**src/rtl/mci_pkg.sv**
```systemverilog
// Shared types and constants for the MCI MCU SRAM access path.
package mci_pkg;

    localparam int unsigned KB = 1024;

    typedef enum logic {
        MCU = 1'b0,
        SOC = 1'b1
    } req_e;

    typedef enum logic {
        IDLE    = 1'b0,
        RD_WAIT = 1'b1
    } state_e;

endpackage

```
**src/rtl/mci_rr_arb2.sv**
```systemverilog
// Two-requester round-robin picker; the registered pointer names the requester
// that wins the next tie, and passes to the other side after each completion.
module mci_rr_arb2
    import mci_pkg::*;
(
    input  logic       clk,
    input  logic       rst_b,
    input  logic [1:0] req,
    input  logic       update,
    output logic [1:0] grant
);

    req_e ptr_q;

    always_comb begin
        grant = req;
        if (req == 2'b11) begin
            grant = (ptr_q == MCU) ? 2'b01 : 2'b10;
        end
    end

    always_ff @(posedge clk or negedge rst_b) begin
        if (!rst_b) begin
            ptr_q <= MCU;
        end else if (update && (grant != 2'b00)) begin
            ptr_q <= grant[1] ? MCU : SOC;
        end
    end

endmodule

```
**src/rtl/mci_mcu_sram_arb.sv**
```systemverilog
// Arbiter and access checker sharing the single-ported MCU SRAM between the MCU
// port and the SoC AXI path, with a dv/hold completion handshake.
module mci_mcu_sram_arb
    import mci_pkg::*;
#(
    parameter int unsigned MCU_SRAM_SIZE_KB = 512,
    parameter int unsigned DATA_W           = 32,
    localparam int unsigned STRB_W          = DATA_W / 8,
    localparam int unsigned SRAM_ADDR_W     = $clog2(MCU_SRAM_SIZE_KB * KB / (DATA_W / 8))
) (
    input  logic                   clk,
    input  logic                   rst_b,
    input  logic                   mcu_dv,
    input  logic                   mcu_write,
    input  logic [31:0]            mcu_addr,
    input  logic [DATA_W-1:0]      mcu_wdata,
    input  logic [STRB_W-1:0]      mcu_wstrb,
    output logic                   mcu_hold,
    output logic [DATA_W-1:0]      mcu_rdata,
    output logic                   mcu_error,
    input  logic                   soc_dv,
    input  logic                   soc_write,
    input  logic [31:0]            soc_addr,
    input  logic [DATA_W-1:0]      soc_wdata,
    input  logic [STRB_W-1:0]      soc_wstrb,
    input  logic                   soc_priv,
    output logic                   soc_hold,
    output logic [DATA_W-1:0]      soc_rdata,
    output logic                   soc_error,
    input  logic                   exec_region_lock,
    input  logic [31:0]            exec_region_end,
    output logic                   sram_cs,
    output logic                   sram_we,
    output logic [SRAM_ADDR_W-1:0] sram_addr,
    output logic [DATA_W-1:0]      sram_wdata,
    output logic [STRB_W-1:0]      sram_wstrb,
    input  logic [DATA_W-1:0]      sram_rdata
);

    localparam logic [31:0] SIZE_BYTES = 32'(MCU_SRAM_SIZE_KB * KB);

    state_e              state_q, state_d;
    req_e                owner_q, owner_d;
    logic [1:0]          arb_req, grant, complete;
    logic                arb_update, err_resp;
    req_e                sel;
    logic                sel_write, req_err;
    logic [31:0]         sel_addr;
    logic [DATA_W-1:0]   sel_wdata;
    logic [STRB_W-1:0]   sel_wstrb;

    // In RD_WAIT the owner is presented alone so the pointer update sees it as the grant.
    assign arb_req = (state_q == RD_WAIT) ? ((owner_q == SOC) ? 2'b10 : 2'b01)
                                          : {soc_dv, mcu_dv};

    mci_rr_arb2 u_rr_arb (
        .clk    (clk),
        .rst_b  (rst_b),
        .req    (arb_req),
        .update (arb_update),
        .grant  (grant)
    );

    assign sel       = grant[1] ? SOC : MCU;
    assign sel_write = (sel == SOC) ? soc_write : mcu_write;
    assign sel_addr  = (sel == SOC) ? soc_addr  : mcu_addr;
    assign sel_wdata = (sel == SOC) ? soc_wdata : mcu_wdata;
    assign sel_wstrb = (sel == SOC) ? soc_wstrb : mcu_wstrb;

    assign req_err = (sel_addr[1:0] != 2'b00) || (sel_addr >= SIZE_BYTES) ||
                     ((sel == SOC) && !soc_priv && exec_region_lock &&
                      (sel_addr < exec_region_end));

    always_ff @(posedge clk or negedge rst_b) begin
        if (!rst_b) begin
            state_q <= IDLE;
            owner_q <= MCU;
        end else begin
            state_q <= state_d;
            owner_q <= owner_d;
        end
    end

    always_comb begin
        state_d = state_q;
        owner_d = owner_q;
        unique case (state_q)
            IDLE: begin
                if ((grant != 2'b00) && !req_err && !sel_write) begin
                    state_d = RD_WAIT;
                    owner_d = sel;
                end
            end
            RD_WAIT: state_d = IDLE;
            default: state_d = IDLE;
        endcase
    end

    always_comb begin
        mcu_hold   = 1'b0;
        soc_hold   = 1'b0;
        mcu_rdata  = '0;
        soc_rdata  = '0;
        mcu_error  = 1'b0;
        soc_error  = 1'b0;
        sram_cs    = 1'b0;
        sram_we    = 1'b0;
        sram_addr  = '0;
        sram_wdata = '0;
        sram_wstrb = '0;
        complete   = 2'b00;
        err_resp   = 1'b0;
        // Outputs are gated by reset so an in-flight read is dropped immediately.
        if (rst_b) begin
            unique case (state_q)
                IDLE: begin
                    if (grant != 2'b00) begin
                        if (req_err) begin
                            complete = grant;
                            err_resp = 1'b1;
                        end else begin
                            sram_cs   = 1'b1;
                            sram_addr = sel_addr[SRAM_ADDR_W+1:2];
                            if (sel_write) begin
                                sram_we    = 1'b1;
                                sram_wdata = sel_wdata;
                                sram_wstrb = sel_wstrb;
                                complete   = grant;
                            end
                        end
                    end
                end
                RD_WAIT: begin
                    complete = arb_req;
                    if (owner_q == SOC) soc_rdata = sram_rdata;
                    else                mcu_rdata = sram_rdata;
                end
                default: ;
            endcase
            mcu_hold  = mcu_dv & ~complete[0];
            soc_hold  = soc_dv & ~complete[1];
            mcu_error = err_resp & complete[0];
            soc_error = err_resp & complete[1];
        end
    end

    assign arb_update = |complete;

    a_no_cs_in_wait: assert property (@(posedge clk) disable iff (!rst_b)
        (state_q == RD_WAIT) |-> !sram_cs);

    a_single_completion: assert property (@(posedge clk) disable iff (!rst_b)
        !((mcu_dv && !mcu_hold) && (soc_dv && !soc_hold)));

    a_owner_dv_held: assert property (@(posedge clk) disable iff (!rst_b)
        (state_q == RD_WAIT) |-> ((owner_q == SOC) ? soc_dv : mcu_dv));

endmodule

```
**config.mk**
```make
export PLATFORM = asap7
export DESIGN_NAME = mci_mcu_sram_arb
export DESIGN_NICKNAME = d
export VERILOG_FILES = /design/src/rtl/mci_pkg.sv /design/src/rtl/mci_rr_arb2.sv /design/src/rtl/mci_mcu_sram_arb.sv
export SDC_FILE = /design/constraint.sdc
export NUM_CORES = 1
export LEC_CHECK = 0
export BUFFER_PORTS_ARGS = -buffer_cell BUFx4_ASAP7_75t_R
export CORE_ASPECT_RATIO = 0.6
export CORE_UTILIZATION = 42
export CORNER = TC
export DETAILED_ROUTE_END_ITERATION = 12
export GPL_TIMING_DRIVEN = 0
export PLACE_DENSITY = 0.83
export SYNTH_ARGS = -nofsm -noshare
export SYNTH_HDL_FRONTEND = slang
export SYNTH_SLANG_ARGS = --single-unit
```
**constraint.sdc**
```tcl
# times in ps, capacitances in fF
create_clock -name clk -period 1015 [get_ports clk]
set_input_delay 152.25 -clock clk [delete_from_list [all_inputs] [get_ports clk]]
set_output_delay 152.25 -clock clk [all_outputs]
set_load 1 [all_outputs]
```
==> results of run 1 <==
-- final cells by class --
class                           count  area, µm²
Tie cell                            3     0.1312
Multi-Input combinational cell    400      40.84
Inverter                           38      1.662
Timing Repair Buffer              329      33.58
Tap cell                           60      1.750
Buffer                             46      3.820
Clock buffer                        4     0.3791
Sequential cell                     3      1.137
Fill cell                         636      27.37
-- metrics by stage --
step / instances / hold slack [ps]
after floorplan: 490 / 58.24
after global placement: 879 / 60.63
after detailed placement: 879 / 62.06
after CTS: 883 / 62.07
after global routing: 883 / 64.63
final: 883 / 61.93
-- worst max-delay path, cell delays in order --
cell and delay [ps]:
BUFx4 25, AND2x2 22, BUFx2 30, OAI21x1 36
BUFx2 46, AO21x1 35, XNOR2x2 28, AND4x1 36
AND5x1 41, AOI211x1 23, OA221x2 47, OR2x6 32
NOR2x2 28, BUFx3 36, AND3x4 29, BUFx4 24
-- kinds of logic (layout without fill, tap and decap cells) --
kind of cell             Yosys count  count (layout)  synth area share, %
AO/OA/AOI/OAI                    144             144                31.86
other                              1               3              0.09208
XOR/XNOR                          19              19                6.476
flip-flops                         3               3                2.394
AND/OR/NAND/NOR                  228             228                45.15
buffers and inverters             84             417                11.54
adder cells (fa/ha/maj)            9               9                2.486
-- power breakdown --
| part | leakage [µW] | total (µW) | internal [µW] | switching (µW) |
|---|---|---|---|---|
| sequential | 0.000539 | 3.37 | 3.10 | 0.267 |
| clock | 0.000426 | 8.15 | 6.19 | 1.95 |
| combinational | 0.0966 | 78.1 | 46.2 | 31.8 |
| total | 0.0976 | 89.6 | 55.5 | 34.1 |
-- how the worst max path moves through the flow --
stage	startpoint	to	slack, ps	cells past startpoint
floorplan	mcu_dv	sram_wdata[30]	291	14
global placement	mcu_dv	sram_wdata[30]	194	16
detailed placement	mcu_dv	sram_wdata[30]	189	16
CTS	mcu_dv	sram_wdata[30]	187	16
global route	mcu_dv	sram_wdata[30]	167	16
finish	mcu_dv	sram_wdata[30]	183	16
-- synthesized netlist by cell type, drive strengths merged, types with 2 or more instances --
master / instances
AND3: 108
AO21: 75
AND2: 68
BUF: 46
INV: 38
OA211: 30
XNOR2: 15
NAND2: 12
OA21: 11
NOR2: 10
OR4: 10
MAJ: 9
AOI21: 8
OAI21: 7
OR2: 7
OR3: 7
XOR2: 4
DFFASRHQN: 3
OR5: 3
AND4: 2
AO221: 2
AOI211: 2
AOI22: 2
OAI22: 2
-- state kept, by name (all words and copies together), names as in the netlist --
signal and count:
owner_q 1, u_rr_arb.ptr_q 1, state_q 1
-- metal layers --
metal	global-route usage, %	up-vias	share of wire [%]
M7	0	-	0
M6	0	0	0
M5	7.131	2	9.9
M4	12.02	220	21
M3	25.92	601	38
M2	30.61	3046	31
M1	-	2392	-
==> out/metrics.yaml, run 1 <==
drive_above_1_share_pct: 67.80
grt_overflow: 0
core_area_um2: 110.7
yosysSeqAreaShare_pct: 2.394
hold_start: "u_rr_arb.ptr_q"
r2r_setup_slack_ps: 480
cts_setup_buffers: 0
m2_length_um: 648
finalSetupTns_ps: 0
p_leak_uw: 0.09760
async_flop_share_pct: 100.0
rr_endpoint: "u_rr_arb.ptr_q"
p_total_uw: 89.63
grt_max_degree: 11
firstDrtPassIters: 3
wl_m3_um: 799
syn_area_per_cell_um2: 0.09734
syn_area_um2: 47.50
post_cts_resized: 0
post-synth-top-area-fraction_pct: 14.18
cts-root-buf: "BUFx4"
vdd_drop_max_uv: 433.1
utilization_pct: 75.27
fin_crit_ps: 831.8
ff2ff_path_depth: 13
setup_ws_ps: 183.2
io-pin-count: 331
layout.nets: 1032
area_delta_synth_final_pct: 75.35
final_common_cell: "BUFx4"
antenna_cells: 0
rsz0062_at_grt: "no"
vias: 6261
clk_latency_ps: 44
synthCells: 488
yosys.area.top_type: "AND3x1"
status: "finished clean"
drv_cap: 0
die_h_um: 10.24
endpoint_kind: "output port"
gp_congestion: 0.6419
dpl.hpwl_mm: 1.848
initial_core_util_pct: 42.93
r2r_start: "u_rr_arb.ptr_q"
drv_slew: 0
synth.yosys.warnings: 1
grt_pass1_vias: 6169
worstMarginPinSlew_ps: 58.37
drt-total-wl_mm: 2.088
htree_levels: 1
vias_per_cell: 7.091
setup_viol: 0
io_buffer_count: 329
numCtsBuffers: 3
critical_path_required_ps: 863
synth_cell_types: 39
cts.sinks: 3
placed_cell_area_um2: 82.92
relSlewSlack_pct: 81.76
wl_per_cell_um: 2.365
holdPathEnd: "u_rr_arb.ptr_q"
skew_ps: 1.233
drt-initial-drc-count: 131
cp_data_arrival_time_ps: 680
crit_type: "in2out"
cts_tree: "done"
ys_ff_latch: 3
hold_path.class: "reg2reg"
ctsLongestPathBuffers: 2
ctsHoldBuffers: 0
dr_wl_m4_um: 432
hold_violations: 0
netlist_top_cells_area: "AND3x1 14%, AO21x1 14%, AND2x2 13%, OA211x2 7.4%, BUFx2 5.8%"
crit_fanout: 10
start_kind: "primary input"
fmax_mhz: 1202
drcViolationCount: 0
antenna_left: 0
min_path_cells: 1
grt_pass1_wl_mm: 3.119
synth_flop_cell: "DFFASRHQNx1"
grt_use_total_pct: 15.30
design_area_um2: 83.30
fp.dieArea_um2: 161.0
layout_common_cells: "332 x BUFx4, 77 x AND3x1, 74 x AO21x1"
powerDensity_nw_per_um2: 1076
dp_slack_ps: 188.7
post-route-period-util_pct: 81.96
rows: 30
clkTransAtPathRegs_ps: 11
die_x_um: 15.73
Note: power is estimated with default switching activity, not from simulation.
==> run 2: changes to the inputs <==
--- a/config.mk
+++ b/config.mk
@@ -7,11 +7,11 @@
 export LEC_CHECK = 0
 export BUFFER_PORTS_ARGS = -buffer_cell BUFx4_ASAP7_75t_R
 export CORE_ASPECT_RATIO = 0.6
-export CORE_UTILIZATION = 42
+export CORE_UTILIZATION = 37
 export CORNER = TC
 export DETAILED_ROUTE_END_ITERATION = 12
 export GPL_TIMING_DRIVEN = 0
-export PLACE_DENSITY = 0.83
+export PLACE_DENSITY = 0.77
 export SYNTH_ARGS = -nofsm -noshare
 export SYNTH_HDL_FRONTEND = slang
 export SYNTH_SLANG_ARGS = --single-unit
==> constraint.sdc (replaced) <==
# times in ps, capacitances in fF
create_clock -name clk -period 685 [get_ports clk]
set_input_delay 102.75 -clock clk [delete_from_list [all_inputs] [get_ports clk]]
set_output_delay 102.75 -clock clk [all_outputs]
set_load 1 [all_outputs]
==> out/metrics.yaml, run 2 (synthesized netlist as in run 1, its figures left out) <==
status: "finished clean"
worstMarginPinSlew_ps: 62.43  # +4.060 ps
firstDrtPassIters: 3  # unchanged
cp.buffers_inverters: 6  # +1
cp_data_arrival_time_ps: 576  # -103 ps
critical_path_required_ps: 582  # -280 ps
ff2ff_path_depth: 15  # +2
crit_family: "simple AND/OR/NAND/NOR gates"
start_kind: "register"
seqCellArea_um2: 1.137  # unchanged
final_common_cell: "BUFx4"
num-fill-cells: 727  # +14%
initial_core_util_pct: 37.71  # -5.2 points
fp.dieArea_um2: 179.2  # +11%
layout_common_cells: "304 x BUFx4, 77 x AND3x1, 72 x AO21x1"
io_buffer_count: 329  # unchanged
vdd_drop_max_uv: 532.6  # +23%
fin_crit_ps: 679.0
cts_tree: "done"
drcViolationCount: 0  # unchanged
setup_viol: 0  # unchanged
die_h_um: 10.78  # +5.3%
clk_latency_ps: 44  # about the same
design_area_um2: 87.14  # +4.6%
drv_cap: 0  # unchanged
vias: 6214  # -0.75%
grt_pass1_wl_mm: 3.142  # +0.74%
ctsLongestPathBuffers: 2  # unchanged
multi_input_area_um2: 41.54  # +1.7%
gp_congestion: 0.5787  # -9.8%
wl_per_cell_um: 2.301  # -2.7%
top_regs: "owner_q (1), state_q (1), u_rr_arb.ptr_q (1)"
skew_ps: 0.8147  # -0.4185 ps
hold_path.class: "in2async"
grt_use_total_pct: 13.67  # -1.6 points
hold_violations: 0  # unchanged
layout.nets: 1052  # +1.9%
core_area_um2: 126.0  # +14%
cpMaxStageDelayCell: "DFFASRHQNx1"
area_delta_synth_final_pct: 83.45
cp_cell_sequence: "BUFx6f -> NAND2x2 -> BUFx6f -> OAI21x1 -> BUFx6f -> AO21x2 -> XNOR2x1 -> OR5x1 -> OR5x1 -> OR4x1 -> OA221x2 -> OR2x6 -> NOR2x2 -> BUFx6f -> BUFx6f -> AND2x2 -> BUFx4"
drv_slew: 0  # unchanged
rr_endpoint: "u_rr_arb.ptr_q"
critical_path.most_common_cell: "BUFx6f"
drive_above_1_share_pct: 68.92  # +1.1 points
p_leak_uw: 0.1055  # +8.1%
cts.sinks: 3  # unchanged
antenna_left: 0  # unchanged
relSlewSlack_pct: 80.49  # -1.3 points
crit_fanout: 10  # unchanged
finalSetupTns_ps: 0  # unchanged
powerDensity_nw_per_um2: 1575  # +46%
ctsHoldBuffers: 0  # unchanged
grt_max_degree: 11  # unchanged
grt_pass1_vias: 6226  # +0.92%
endpoint_kind: "output port"
dpl.hpwl_mm: 1.783  # -3.5%
fmax_mhz: 1473
utilization_pct: 69.18  # -6.1 points
cp_slowest_stage_delay_ps: 58  # +11 ps
placed_cell_area_um2: 83.03  # +0.14%
cts-root-buf: "BUFx4"
clkTransAtPathRegs_ps: 10  # about the same
rows: 32  # +6.7%
numCtsBuffers: 3  # unchanged
antenna_cells: 0  # unchanged
grt_overflow: 0  # unchanged
crit_type: "reg2out"
hold_ws_ps: 57.04  # -4.888 ps
io-pin-count: 331  # unchanged
r2r_start: "state_q"
post-route-period-util_pct: 99.12
vias_per_cell: 6.851  # -3.4%
die_x_um: 16.63  # +5.7%
htree_levels: 1  # unchanged
r2r_setup_slack_ps: 162  # -317 ps
drt-total-wl_mm: 2.087  # about the same
rsz0062_at_grt: "yes"
drt-initial-drc-count: 107  # -18%
run 2: how the worst max path moves through the flow:
stage / start / endpoint / slack, ps / cells after the start
floorplan: mcu_dv / sram_wdata[30] / 60 / 14
global placement: mcu_dv / sram_wdata[30] / -39 / 16
detailed placement: mcu_dv / sram_wdata[30] / -44 / 16
CTS: state_q / sram_wdata[23] / 0.1 / 16
global route: state_q / sram_wstrb[0] / -8 / 17
finish: state_q / sram_addr[14] / 6 / 17
run 2: report_power, final:
group	leakage (µW)	internal, µW	switching, µW	total (µW)
Sequential	0.000539	4.60	0.287	4.89
Clock	0.000426	9.17	2.75	11.9
Combinational	0.105	72.1	48.3	120
Total	0.105	85.8	51.3	137
run 2: per-stage QoR:
| stage | cells | total power (µW) | worst slack (ps) |
|---|---|---|---|
| floorplan | 490 | 77.09 | 59.88 |
| global placement | 883 | 118.3 | -39.48 |
| detailed placement | 883 | 119.9 | -44.46 |
| CTS | 904 | 135.3 | 0.1430 |
| global route | 907 | 142.3 | -7.677 |
| finish | 907 | 137.2 | 6.019 |
run 2: per-layer routing:
metal / track usage, % / routed length, µm
M2: 27.18 / 679
M3: 23.82 / 838
M4: 9.991 / 378
M5: 6.526 / 190
M6: 0 / 0
M7: 0 / 0
run 2: cell type report:
type	instances	area share (%)
Clock buffer	4	0.4350
Inverter	38	1.907
Buffer	45	4.835
Multi-Input combinational cell	400	47.67
Tap cell	64	2.142
Timing Repair Buffer	350	41.56
Tie cell	3	0.1506
Sequential cell	3	1.305
run 2: what timing repair did:
action | in CTS | in global routing
pin swaps | 10 | 13
setup buffers | 15 | 3
gates cloned | 2 | 1
endpoints found under the setup margin | 55 | 54
gates resized for setup | 16 | 46
==> run 3: changes to the inputs <==
--- a/config.mk
+++ b/config.mk
@@ -11,6 +11,7 @@
 export CORNER = TC
 export DETAILED_ROUTE_END_ITERATION = 12
 export GPL_TIMING_DRIVEN = 0
+export MAX_ROUTING_LAYER = M5
 export PLACE_DENSITY = 0.77
 export SYNTH_ARGS = -nofsm -noshare
 export SYNTH_HDL_FRONTEND = slang
==> out/metrics.yaml, run 3 (synthesized netlist as in run 1, its figures left out) <==
status: "finished clean"
crit_fanout: 10  # unchanged
drcViolationCount: 0  # unchanged
clkTransAtPathRegs_ps: 10  # about the same
top_regs: "owner_q (1), state_q (1), u_rr_arb.ptr_q (1)"
ctsLongestPathBuffers: 2  # unchanged
io_buffer_count: 329  # unchanged
worstMarginPinSlew_ps: 61.32  # -1.111 ps
powerDensity_nw_per_um2: 1575  # about the same
drt-initial-drc-count: 112  # +4.7%
layout_common_cells: "304 x BUFx4, 77 x AND3x1, 72 x AO21x1"
fp.dieArea_um2: 179.2  # unchanged
initial_core_util_pct: 37.71  # unchanged
antenna_cells: 0  # unchanged
final_common_cell: "BUFx4"
drive_above_1_share_pct: 68.92  # unchanged
fin_crit_ps: 677.7  # -1.313 ps
setup_ws_ps: 7.331  # +1.313 ps
switching_share_pct: 37.37  # about the same
hold_violations: 0  # unchanged
p_total_uw: 137.2  # about the same
skew_ps: 0.7602  # -0.05452 ps
hold_path.class: "in2async"
die_h_um: 10.78  # unchanged
ctsHoldBuffers: 0  # unchanged
wl_per_cell_um: 2.300  # about the same
vias: 6164  # -0.80%
numCtsBuffers: 3  # unchanged
grt_use_total_pct: 17.77  # +4.1 points
setup_viol: 0  # unchanged
drv_slew: 0  # unchanged
hold_ws_ps: 57.38  # +0.3448 ps
area_delta_synth_final_pct: 83.45  # unchanged
endpoint_kind: "output port"
grt_pass1_vias: 6223  # -0.048%
layout.nets: 1052  # unchanged
die_x_um: 16.63  # unchanged
drt-total-wl_mm: 2.086  # about the same
post-route-period-util_pct: 98.93  # -0.19 points
intPower_uw: 85.83  # about the same
crit_type: "reg2out"
rsz0062_at_grt: "yes"
critical_path_required_ps: 582  # about the same
firstDrtPassIters: 4  # +1
p_switching_uw: 51.28  # about the same
p_leak_uw: 0.1055  # unchanged
p_seq_share_pct: 3.6  # about the same
start_kind: "register"
relSlewSlack_pct: 80.84  # +0.35 points
grt_pass1_wl_mm: 3.146  # +0.13%
clk_latency_ps: 44  # about the same
clkPwrFrac_pct: 8.7  # about the same
grt_overflow: 0  # unchanged
io-pin-count: 331  # unchanged
antenna_left: 0  # unchanged
core_area_um2: 126.0  # unchanged
drv_cap: 0  # unchanged
vdd_drop_max_uv: 533.5  # +0.17%
vias_per_cell: 6.796  # -0.80%
cts.sinks: 3  # unchanged
cts-root-buf: "BUFx4"
fmax_mhz: 1476  # +0.19%
grt_max_degree: 11  # unchanged
dpl.hpwl_mm: 1.783  # unchanged
utilization_pct: 69.18  # unchanged
cts_tree: "done"
dp_slack_ps: -44.59  # -0.1289 ps
pwr-share-comb_pct: 87.8  # about the same
cp_data_arrival_time_ps: 575  # about the same
rows: 32  # unchanged
gp_congestion: 0.6391  # +10%
htree_levels: 1  # unchanged
-- run 3: cell counts in the layout (fill, tap and decap cells not counted) --
No cell type changed its count.
-- run 3: repair_timing --
action	4_1_cts	5_1_grt
gates resized for setup	16	46
gates cloned	2	1
setup endpoints to repair	55	54
pin swaps	10	13
setup buffers	15	3
-- run 3: worst max-delay path, stage by stage, from the launching register on --
cell	delay, ps
DFFASRHQNx1	58
BUFx6f	24
NAND2x2	13
BUFx6f	20
OAI21x1	17
BUFx6f	24
AO21x2	28
XNOR2x1	21
OR5x1	52
OR5x1	53
OR4x1	37
OA221x2	42
OR2x6	30
NOR2x2	15
BUFx6f	23
BUFx6f	22
AND2x2	22
BUFx4	23
-- run 3: final cells by class --
class	count	area, µm²
Sequential cell	3	1.137
Fill cell	727	38.83
Inverter	38	1.662
Tap cell	64	1.866
Tie cell	3	0.1312
Clock buffer	4	0.3791
Multi-Input combinational cell	400	41.54
Timing Repair Buffer	350	36.22
Buffer	45	4.214
-- run 3: path summary, 6_finish.rpt --
path	cells past startpoint	slack [ps]	end	start
max reg2reg	15	163	u_rr_arb.ptr_q	state_q
min	1	57	state_q	rst_b
max	17	7	sram_addr[14]	state_q
min reg2reg	2	76	u_rr_arb.ptr_q	u_rr_arb.ptr_q
min in group clk	2	76	u_rr_arb.ptr_q	u_rr_arb.ptr_q
max in group asynchronous	1	614	owner_q	rst_b
-- run 3: through the flow --
step	cells	instance area [µm²]	TNS, ps
floorplan	490	47.59	0
global placement	883	83.03	-1478
detailed placement	883	83.03	-1834
CTS	904	85.58	0
global route	907	87.14	-145.5
finish	907	87.14	0
-- run 3: layer usage --
layer	wire (µm)	vias to the layer above	track usage, %
M1	-	2432	-
M2	704	3011	27.88
M3	825	531	23.79
M4	361	190	9.366
M5	195	0	6.478
M6	0	0	-
M7	0	-	-
-- run 3: power groups by stage --
stage | clock, µW | combinational, µW | sequential [µW]
after floorplan | 0 | 72.1 | 5.01
after global placement | 0 | 113 | 5.06
after CTS | 11.9 | 118 | 5.07
after global routing | 12.2 | 125 | 4.91
final | 11.9 | 120 | 4.89
after detailed placement | 0 | 115 | 5.06
